`src/rtl/trojan_resp_capture.sv`:
```
// Captures a DUT's response over a fixed window: each sample folds into a MISR
// signature and pushes a {stim, resp} record into a first-word-fall-through FIFO.
module trojan_resp_capture #(
  parameter int OUT_W      = 8,
  parameter int STIM_W     = 3,
  parameter int CAP_CYC    = 16,
  parameter int FIFO_DEPTH = 16,
  parameter logic [OUT_W-1:0] POLY = OUT_W'('h1D)
) (
  input  logic                    CK,
  input  logic                    reset,
  input  logic                    start,
  input  logic [STIM_W-1:0]       stim_in,
  input  logic [OUT_W-1:0]        dut_out,
  output logic                    rec_valid,
  input  logic                    rec_ready,
  output logic [STIM_W+OUT_W-1:0] rec_data,
  output logic [OUT_W-1:0]        sig,
  output logic                    busy,
  output logic                    done,
  output logic                    overflow
);

  localparam int AW    = $clog2(FIFO_DEPTH);
  localparam int REC_W = STIM_W + OUT_W;
  localparam logic [15:0] LAST_SAMPLE = 16'(CAP_CYC - 1);

  if (OUT_W < 2 || OUT_W > 64) begin : g_bad_out_w
    $error("trojan_resp_capture: OUT_W must be 2..64");
  end
  if (STIM_W < 1 || STIM_W > 32) begin : g_bad_stim_w
    $error("trojan_resp_capture: STIM_W must be 1..32");
  end
  if (CAP_CYC < 1 || CAP_CYC > 65535) begin : g_bad_cap_cyc
    $error("trojan_resp_capture: CAP_CYC must be 1..65535");
  end
  if (FIFO_DEPTH < 2 || (FIFO_DEPTH & (FIFO_DEPTH - 1)) != 0) begin : g_bad_depth
    $error("trojan_resp_capture: FIFO_DEPTH must be a power of 2, at least 2");
  end

  typedef enum logic [2:0] {
    IDLE    = 3'd0,
    SETTLE  = 3'd1,
    CAPTURE = 3'd2,
    DRAIN   = 3'd3,
    DONE    = 3'd4
  } state_t;

  state_t           state_reg;
  logic [15:0]      count_reg;
  logic [OUT_W-1:0] sig_reg;
  logic [OUT_W-1:0] misr_next;
  logic             overflow_reg;
  logic             busy_reg;
  logic             done_reg;

  logic [REC_W-1:0] mem [FIFO_DEPTH];
  logic [AW:0]      wr_ptr_reg;
  logic [AW:0]      rd_ptr_reg;

  logic fifo_empty;
  logic fifo_full;
  logic sample;
  logic pop;
  logic push_ok;

  assign fifo_empty = (wr_ptr_reg == rd_ptr_reg);
  assign fifo_full  = (wr_ptr_reg[AW-1:0] == rd_ptr_reg[AW-1:0]) &&
                      (wr_ptr_reg[AW] != rd_ptr_reg[AW]);
  assign sample     = (state_reg == CAPTURE);
  assign pop        = !fifo_empty && rec_ready;
  // A full FIFO still takes the new record when the head leaves on the same edge.
  assign push_ok    = sample && (!fifo_full || pop);

  // Shift-left MISR with conditional polynomial feedback, one bit per lane.
  genvar gi;
  for (gi = 0; gi < OUT_W; gi++) begin : g_misr
    if (gi == 0) begin : g_lsb
      assign misr_next[gi] = (sig_reg[OUT_W-1] & POLY[gi]) ^ dut_out[gi];
    end else begin : g_upper
      assign misr_next[gi] = sig_reg[gi-1] ^ (sig_reg[OUT_W-1] & POLY[gi]) ^ dut_out[gi];
    end
  end

  always_ff @(posedge CK) begin
    if (reset) begin
      state_reg    <= IDLE;
      count_reg    <= '0;
      sig_reg      <= '0;
      overflow_reg <= 1'b0;
      busy_reg     <= 1'b0;
      done_reg     <= 1'b0;
    end else begin
      case (state_reg)
        IDLE, DONE: begin
          if (start) begin
            state_reg    <= SETTLE;
            count_reg    <= '0;
            sig_reg      <= '0;
            overflow_reg <= 1'b0;
            busy_reg     <= 1'b1;
            done_reg     <= 1'b0;
          end
        end
        SETTLE: state_reg <= CAPTURE;
        CAPTURE: begin
          sig_reg   <= misr_next;
          count_reg <= count_reg + 16'd1;
          if (!push_ok) overflow_reg <= 1'b1;
          if (count_reg == LAST_SAMPLE) state_reg <= DRAIN;
        end
        DRAIN: begin
          if (fifo_empty) begin
            state_reg <= DONE;
            busy_reg  <= 1'b0;
            done_reg  <= 1'b1;
          end
        end
        default: begin
          state_reg <= IDLE;
          busy_reg  <= 1'b0;
          done_reg  <= 1'b0;
        end
      endcase
    end
  end

  always_ff @(posedge CK) begin
    if (reset) begin
      wr_ptr_reg <= '0;
      rd_ptr_reg <= '0;
    end else begin
      if (push_ok) wr_ptr_reg <= wr_ptr_reg + 1'b1;
      if (pop)     rd_ptr_reg <= rd_ptr_reg + 1'b1;
    end
  end

  always_ff @(posedge CK) begin
    if (push_ok) mem[wr_ptr_reg[AW-1:0]] <= {stim_in, dut_out};
  end

  assign rec_valid = !fifo_empty;
  assign rec_data  = mem[rd_ptr_reg[AW-1:0]];
  assign sig       = sig_reg;
  assign busy      = busy_reg;
  assign done      = done_reg;
  assign overflow  = overflow_reg;

endmodule

```
`config.mk`:
```
export PLATFORM = ihp-sg13g2
export DESIGN_NAME = trojan_resp_capture
export DESIGN_NICKNAME = d
export VERILOG_FILES = /design/src/rtl/trojan_resp_capture.sv
export SDC_FILE = /design/constraint.sdc
export NUM_CORES = 1
export LEC_CHECK = 0
export BUFFER_PORTS_ARGS = -buffer_cell sg13g2_buf_2
export CORE_MARGIN = 20
export CORE_UTILIZATION = 60
export CTS_CLUSTER_SIZE = 8
export DETAILED_ROUTE_END_ITERATION = 8
export GPL_ROUTABILITY_DRIVEN = 1
export PLACE_DENSITY_LB_ADDON = 0.05
export RECOVER_POWER = 50
export SLEW_MARGIN = 20
export SYNTH_ARGS = -nofsm -noshare
export SYNTH_HDL_FRONTEND = slang
export SYNTH_SLANG_ARGS = --single-unit
```
`constraint.sdc`:
```
create_clock -name CK -period 4.2 [get_ports CK]
set_input_delay 0.84 -clock CK [delete_from_list [all_inputs] [get_ports CK]]
set_output_delay 0.84 -clock CK [all_outputs]
set_load 0.005 [all_outputs]
```
======== Word level (Yosys, flattened, before mapping) ========
Memory sizes are Yosys's and may differ from the RTL's. A register that Yosys moved wholly into a read port is not among the register bits.
Cells that the tools add are included.
word-level totals
  flip-flop bits (word level) ............. 40
  RAM bits ................................ 176
  input port bits ......................... 15
  memories kept ........................... 1
memories
  name  depth  width  rd ports  clocked after Yosys merged registers in  wr ports  line  RTL
  mem   16     11     1         1                                        1         57    logic [REC_W-1:0] mem [FIFO_DEPTH];
operators by class
  add/sub/neg operators ................... 3
  eq/ne operators ......................... 12
  multiplexer cells ....................... 20
  bitwise operators ....................... 12
  reductions and logical operators ........ 14
operators by type and width
  kind                                                                    number
  16-bit one-hot mux with 2 select lines                                  1
  16-bit by 1-bit adder with 16-bit output, second input constant         1
  16-bit by 4-bit equality test with 1-bit output, second input constant  1
  16-bit 2-to-1 mux                                                       1
  8-bit one-hot mux with 2 select lines                                   1
  3-bit one-hot mux with 4 select lines                                   1
  1-bit XOR                                                               11
  5-bit by 1-bit adder with 5-bit output, second input constant           2
  3-bit 2-to-1 mux                                                        3
  3-bit AND reduction                                                     3
  4-bit 2-to-1 mux                                                        2
  8-bit 2-to-1 mux                                                        1
  1-bit 2-to-1 mux                                                        7
  3-bit by 2-bit equality test with 1-bit output, second input constant   2
  2-bit != test, second input constant                                    3
  1-bit one-hot mux with 3 select lines                                   2
  5-bit equality test                                                     1
  4-bit equality test                                                     1
  2-bit OR reduction                                                      2
  3-bit by 1-bit equality test with 1-bit output, second input constant   1
  3-bit equality test, second input constant                              1
  1-bit logical AND                                                       3
  3-bit zero test                                                         1
  1-bit zero test                                                         2
  7 further kinds                                                         7

======== Depth between registers and ports, before layout ========
Gate-level depths: netlist of run 1.
  depth after elaboration ................. 7
  depth in mapped cells ................... 8
  gate-level depth less buffers ........... 5

======== Least setup slack after synthesis of run 1 ========
No wires, ideal clock.
  kind .................................... reg-to-output
  start ................................... reg with a tool-made name
  end ..................................... out rec_data[2]
  arrival time ............................ 1.197 ns
  data required time ...................... 3.360 ns
  setup slack ............................. 2.163 ns
  cell stages (with the launch flop) ...... 5
  buffers on the path ..................... 2
  path through ............................ dfrbpq_1 -> buf_1 -> buf_1 -> mux4_1 -> mux4_1
RTL lines
  what       line  RTL
  to (decl)  17    output logic [STIM_W+OUT_W-1:0] rec_data,

==> results of run 1 <==
## layout make-up
| cell class | count | share of cell area, % |
|---|---|---|
| timing repair buffer | 105 | 3.66 |
| sequential | 220 | 49.0 |
| inverter | 9 | 0.223 |
| clock inverter | 1 | 0.0495 |
| multi-input combinational | 439 | 33.5 |
| clock buffer | 33 | 6.31 |
| tie | 220 | 7.26 |
## placed cells by master, fill, tap and decap left out
cell / instances
inv_4: 1
xnor2_1: 15
nor4_1: 4
buf_16: 28
dfrbpq_1: 220
and2_1: 3
buf_8: 5
mux2_1: 176
or2_1: 1
a22oi_1: 11
o21ai_1: 17
nor4_2: 1
xor2_1: 9
mux4_1: 55
a21oi_1: 30
and3_1: 5
buf_2: 23
a21o_1: 8
nand4_1: 11
tiehi: 220
buf_1: 82
nand2b_1: 3
nor2b_1: 5
inv_1: 9
or4_1: 2
nor3_1: 9
nand2_1: 16
nor2_1: 34
nand3_1: 18
nand3b_1: 5
a221oi_1: 1
## logic make-up (layout without fill, tap and decap cells)
logic type	Yosys count	after routing	share of synthesized area, %
AO/OA/AOI/OAI	67	67	3.52
XOR/XNOR	24	24	1.84
buffers and inverters	87	148	4.01
flip-flops	220	220	56.8
multiplexers	231	231	27.9
other	1	220	0.0383
AND/OR/NAND/NOR	117	117	5.85
## per-stage QoR
stage | instance area [um2] | hold slack [ns] | std cells | util (%)
floorplan | 20500 | 0.275 | 966 | -
global placement | 20700 | 0.290 | 993 | 67.1
detailed placement | 20700 | 0.297 | 993 | 67.1
CTS | 22100 | 0.305 | 1027 | 71.6
global route | 22000 | 0.323 | 1027 | 71.4
finish | 22000 | 0.302 | 1027 | 71.4
## power by group through the flow
| stage | clock, mW | sequential, mW | combinational (mW) |
|---|---|---|---|
| finish | 1.63 | 3.04 | 0.403 |
| global route | 1.72 | 3.05 | 0.437 |
| CTS | 1.64 | 3.04 | 0.406 |
| detailed placement | 0 | 3.06 | 0.403 |
| global placement | 0 | 3.06 | 0.395 |
| floorplan | 0 | 3.04 | 0.305 |
## worst max-delay path: cells and delay by family (launching register included)
kind | cells | cell delay, ns
flip-flops | 1 | 0.33
buffers and inverters | 3 | 0.85
multiplexers | 2 | 0.53
## final timing paths
path	from	to	slack [ns]
max	register	rec_data[3]	1.37
max reg2reg	rd_ptr_reg[1]	mem[3][9]	1.75
min	busy	busy	0.30
min reg2reg	busy	busy	0.30
## metal layers
layer   vias up  track usage (%)  wire [um]
Metal2     2862             22.6      17400
Metal4        0           0.0555        605
Metal1     3302                -          -
Metal5        -                0          0
Metal3      105             14.5      14400
==> out/metrics.yaml, run 1 <==
run_status:
  status: "complete, no violations"
timing:
  hold_violations: 0
  grt_setup_unrepaired: "false"
  worst-slew-pin-transition_ns: 0.872
  clock_skew_ns: 0.00455
  fin_crit_sh_pct: 67.4
  final.setup.worst_slack_ns: 1.37
  min_period_ns: 2.83
  fanout_violations: 0
  drv_slew: 0
  setup_viol: 0
  slew_headroom_pct: 65.2
  fmax_mhz: 353
  finalSetupTns_ns: 0
clocking:
  cts_setup_buffers: 0
  ctsRootBufferMaster: "buf_8"
  cts_tree: "built"
  cts-buffers-inserted: 33
  clkSinkCount: 220
  postCtsHoldBufs: 0
  cts_max_level: 2
  path_clk_slew_ns: 0.03
  cts_resized: 0
  clockBufferDepth: 3
  insertion_delay_ns: 0.30
drt:
  drt-total-wl_um: 32400
  wl_per_cell_um: 31.6
  drt_iter0_markers: 327
  routed_via_density: 6.10
  vias: 6269
  dr.pass1.iters: 4
  route.detailed.drc: 0
  postRouteAntennaNets: 0
critical_path:
  critPathKind: "register to output pin"
  r2r_cells: 8
  crit_chain: "buf_1 -> buf_1 -> mux4_1 -> mux4_1 -> buf_2"
  arrival_ns: 1.99
  worstPathMaxFanout: 8
  cp-end-kind: "output pin"
  slowest_stage: "buf_1"
  required_ns: 3.36
  max_stage_delay_ns: 0.40
  critPathLaunchType: "register"
synthesis:
  yosysWarnings: 1
  netlist_area_um2: 19000
  yosysSeqAreaShare_pct: 56.8
  synth_top_area_cell: "dfrbpq_1"
  synth_most_common_cell: "dfrbpq_1"
  synth.area.top_cells: "dfrbpq_1 (57%), mux2_1 (17%), mux4_1 (11%)"
  synth_cells: 747
  synth_top_area_share_pct: 56.8
  synth_seq_cells: 220
  synth_ff_type: "dfrbpq_1"
  yosysUniqueCellTypes: 34
  synthTopCellsByCount: "dfrbpq_1 (220), mux2_1 (176), mux4_1 (55)"
  syn_avg_cell_area_um2: 25.4
cells_and_area:
  multi_input_area_um2: 7360
  n_antenna_cell: 0
  synthToLayoutAreaGrowth_pct: 16.0
  drive_gt1_share_pct: 5.65
  fillerInstances: 1298
  largest_register_ffs: 176
  seq_area_um2: 10800
  nNetsFinal: 1043
floorplan:
  nWellTaps: 0
  fp-row-count: 46
  die_w_um: 218
  die_y_um: 218
  core_area_um2: 30800
  io_pins: 38
  initial_utilization_pct: 61.6
  dieArea_um2: 47400
global_routing:
  grt_max_degree: 9
  grt_pass1_vias: 6735
  grt_antenna_before_repair: 0
  grtUsageTotal_pct: 9.07
  grt_pass1_wl_um: 49800
  grt-ovfl-total: 0
power:
  cellPowerDensity_nw_per_um2: 231
  combPwrFrac_pct: 7.9
  p_sw_share_pct: 15.8
  power.internal_mw: 4.27
  sequentialPowerShare_pct: 59.9
  pwr-share-clk_pct: 32.1
  p_leak_nw: 685
  fin_total_pwr_mw: 5.07
  power.switching_mw: 0.803
  peakVddDrop_mv: 3.95
flow_run:
  maxCapViolations: 0
worst_hold_path:
  holdPathStages: 2
  hold_class: "register to register"
place:
  gp_congestion: 0.484
  numPortBuffers: 37
  place_ws_ns: 1.66
  hpwl_um: 23900
No activity file was read; power rests on OpenSTA's default activity.
==> run 2, diff against run 1 <==
--- a/config.mk
+++ b/config.mk
@@ -7,7 +7,7 @@
 export LEC_CHECK = 0
 export BUFFER_PORTS_ARGS = -buffer_cell sg13g2_buf_2
 export CORE_MARGIN = 20
-export CORE_UTILIZATION = 60
+export CORE_UTILIZATION = 55
 export CTS_CLUSTER_SIZE = 8
 export DETAILED_ROUTE_END_ITERATION = 8
 export GPL_ROUTABILITY_DRIVEN = 1
==> constraint.sdc (replaced) <==
create_clock -name CK -period 2.6 [get_ports CK]
set_input_delay 0.52 -clock CK [delete_from_list [all_inputs] [get_ports CK]]
set_output_delay 0.52 -clock CK [all_outputs]
set_load 0.005 [all_outputs]
==> run 2 against run 1 <==
  * First-iteration DRC count is 26% lower
  * Via count is 0.75% higher
  * Global-route usage is 0.26 points lower
  * Clock power is 63% higher
  * Non-clock buffer count is 9 higher
  * Power is 62% higher
  * Register-to-register slack worse by 1.2 ns
  * Count of clock-buffer cells in the layout stayed put
  * Largest power group unchanged
  * Wire length is 3.0% higher
  * Core utilization is 5.7 points lower
  * Critical path depth is 1 lower
  * Worst setup slack worse by 0.88 ns
==> out/metrics.yaml, run 2 (synthesis gave the netlist of run 1 again) <==
timing:
  fanout_violations: 0  # unchanged
  setup_viol: 0  # unchanged
  hold_violations: 0  # unchanged
  grt_setup_unrepaired: "false"  # unchanged
  drv_slew: 0  # unchanged
  clock_skew_ns: 0.00942  # was 0.00455 ns
  slew_headroom_pct: 71.9  # was 65.2%
  finalSetupTns_ns: 0  # unchanged
  fin_crit_sh_pct: 81.1
  worst-slew-pin-transition_ns: 0.705  # was 0.872 ns
  min_period_ns: 2.11
  fmax_mhz: 474
clocking:
  cts-buffers-inserted: 33  # unchanged
  insertion_delay_ns: 0.31  # was 0.30 ns
  cts_tree: "built"  # unchanged
  clockBufferDepth: 3  # unchanged
  cts_max_level: 2  # unchanged
  path_clk_slew_ns: 0.03  # about the same
  clkSinkCount: 220  # unchanged
  ctsRootBufferMaster: "buf_8"  # unchanged
  postCtsHoldBufs: 0  # unchanged
  cts_resized: 0  # unchanged
  cts_setup_buffers: 0  # unchanged
worst_hold_path:
  holdPathStages: 2  # unchanged
  hold_start: "wr_ptr_reg[4]"  # was busy
  hold_end: "wr_ptr_reg[4]"  # was busy
  hold_class: "register to register"  # unchanged
global_routing:
  grt_pass1_wl_um: 51800  # was 49800 um
  grt_max_degree: 9  # unchanged
  grt-ovfl-total: 0  # unchanged
  grt_pass1_vias: 6961  # was 6735
  grt_antenna_before_repair: 0  # unchanged
  grtUsageTotal_pct: 8.81  # was 9.07%
cells_and_area:
  nNetsFinal: 1052  # was 1043
  drive_gt1_share_pct: 6.95  # was 5.65%
  multi_input_area_um2: 7350  # was 7360 um2
  fillerInstances: 1514  # was 1298
  most-common-layout-cells: "dfrbpq_1 (220), tiehi (220), mux2_1 (176)"  # unchanged
  n_antenna_cell: 0  # unchanged
  largest_register_ffs: 176  # unchanged
  seq_area_um2: 10800  # unchanged
  postLayoutCellArea_um2: 22100  # was 22000 um2
  synthToLayoutAreaGrowth_pct: 16.4  # was 16.0%
critical_path:
  critPathLaunchType: "register"  # unchanged
  critPathKind: "register to output pin"  # unchanged
  slowest_stage: "buf_1"  # unchanged
  critical_path.top_delay_family: "multiplexers"  # was buffers and inverters
  rrSetupSlack_ns: 0.52  # was 1.75 ns
  rr_startpoint: "rd_ptr_reg[4]"  # was rd_ptr_reg[1]
  arrival_ns: 1.59  # was 1.99 ns
  cp-end-kind: "output pin"  # unchanged
  r2r_cells: 7  # was 8
  reg2reg_to: "mem[5][7]"  # was mem[3][9]
  crit_chain: "buf_1 -> mux4_1 -> mux4_1 -> buf_2"  # was buf_1 -> buf_1 -> mux4_1 -> mux4_1 -> buf_2
  crit_top_cell: "mux4_1"
  max_stage_delay_ns: 0.37  # was 0.40 ns
  worstPathMaxFanout: 8  # unchanged
  crit_buf_inv: 2  # was 3
  required_ns: 2.08  # was 3.36 ns
power:
  power.internal_mw: 6.90  # was 4.27 mW
  peakVddDrop_mv: 5.06  # was 3.95 mV
  power.switching_mw: 1.33  # was 0.803 mW
  p_leak_nw: 861  # was 685 nW
  sequentialPowerShare_pct: 59.7  # was 59.9%
  pwr-share-clk_pct: 32.3  # was 32.1%
  cellPowerDensity_nw_per_um2: 373  # was 231 nW/um2
  combPwrFrac_pct: 8.0  # was 7.9%
  p_sw_share_pct: 16.2  # was 15.8%
place:
  hpwl_um: 24300  # was 23900 um
  gp_congestion: 0.480  # was 0.484
  numPortBuffers: 37  # unchanged
  place_area_um2: 20800  # was 20700 um2
floorplan:
  dieArea_um2: 50900  # was 47400 um2
  fp-row-count: 48  # was 46
  initial_utilization_pct: 56.4  # was 61.6%
  die_y_um: 226  # was 218 um
  nWellTaps: 0  # unchanged
  die_w_um: 226  # was 218 um
  core_area_um2: 33600  # was 30800 um2
  io_pins: 38  # unchanged
run_status:
  status: "complete, no violations"  # unchanged
drt:
  drt_iter0_markers: 241  # was 327
  routed_via_density: 6.10  # about the same
  route.detailed.drc: 0  # unchanged
  postRouteAntennaNets: 0  # unchanged
  dr.pass1.iters: 4  # unchanged
  vias: 6316  # was 6269
  drt-total-wl_um: 33400  # was 32400 um
  wl_per_cell_um: 32.2  # was 31.6 um
flow_run:
  maxCapViolations: 0  # unchanged
run 2: cell types whose count changed in the layout (fill, tap and decap cells not counted), sizes merged:
cell  before  now
buf      138  147
run 2: worst reg2reg max path: stages (launching register included):
cell and delay, ns:
dfrbpq_1 0.20, xnor2_1 0.26, nor2_1 0.18, a21oi_1 0.26, buf_1 0.19, nand3_1 0.34
buf_1 0.33, mux2_1 0.20
run 2: power by group through the flow:
| stage | registers [mW] | clock network, mW | logic (mW) |
|---|---|---|---|
| 2_1_floorplan | 4.91 | 0 | 0.492 |
| 5_1_grt | 4.93 | 2.80 | 0.716 |
| 3_5_place_dp | 4.95 | 0 | 0.654 |
| 4_1_cts | 4.91 | 2.68 | 0.661 |
| 6_report | 4.91 | 2.66 | 0.656 |
| 3_3_place_gp | 4.94 | 0 | 0.642 |
run 2: routing by layer:
layer / vias up / global-route usage, % / routed length [um]
Metal1: 3319 / - / -
Metal2: 2903 / 22.2 / 18200
Metal3: 94 / 13.7 / 14600
Metal4: 0 / 0.189 / 640
Metal5: - / 0 / 0
run 2: worst max-delay path by stage:
stage                  start           to  slack, ns  cells past startpoint
2_1_floorplan       register  rec_data[2]       0.88                      4
3_3_place_gp       rec_ready    mem[5][6]       0.66                      7
3_5_place_dp       rec_ready    mem[3][7]       0.63                      7
4_1_cts             register  rec_data[9]       0.46                      4
5_1_grt        rd_ptr_reg[4]   mem[11][5]       0.37                      7
6_report            register  rec_data[9]       0.49                      4
run 2: stage by stage:
| step | setup slack [ns] | hold WS (ns) | power [mW] | std cells | util (%) |
|---|---|---|---|---|---|
| final | 0.492 | 0.314 | 8.23 | 1036 | 65.6 |
| after global routing | 0.374 | 0.322 | 8.45 | 1036 | 65.6 |
| after CTS | 0.459 | 0.314 | 8.25 | 1036 | 65.9 |
| after detailed placement | 0.633 | 0.299 | 5.61 | 1002 | 61.7 |
| after global placement | 0.663 | 0.290 | 5.59 | 1002 | 61.7 |
| after floorplan | 0.883 | 0.275 | 5.40 | 966 | - |
run 2: cell type report:
class                      count  area share [%]
sequential                   220            48.8
multi-input combinational    439            33.3
tie                          220            7.24
clock buffer                  33            6.29
timing repair buffer         114            4.06
inverter                       9           0.222
clock inverter                 1          0.0493
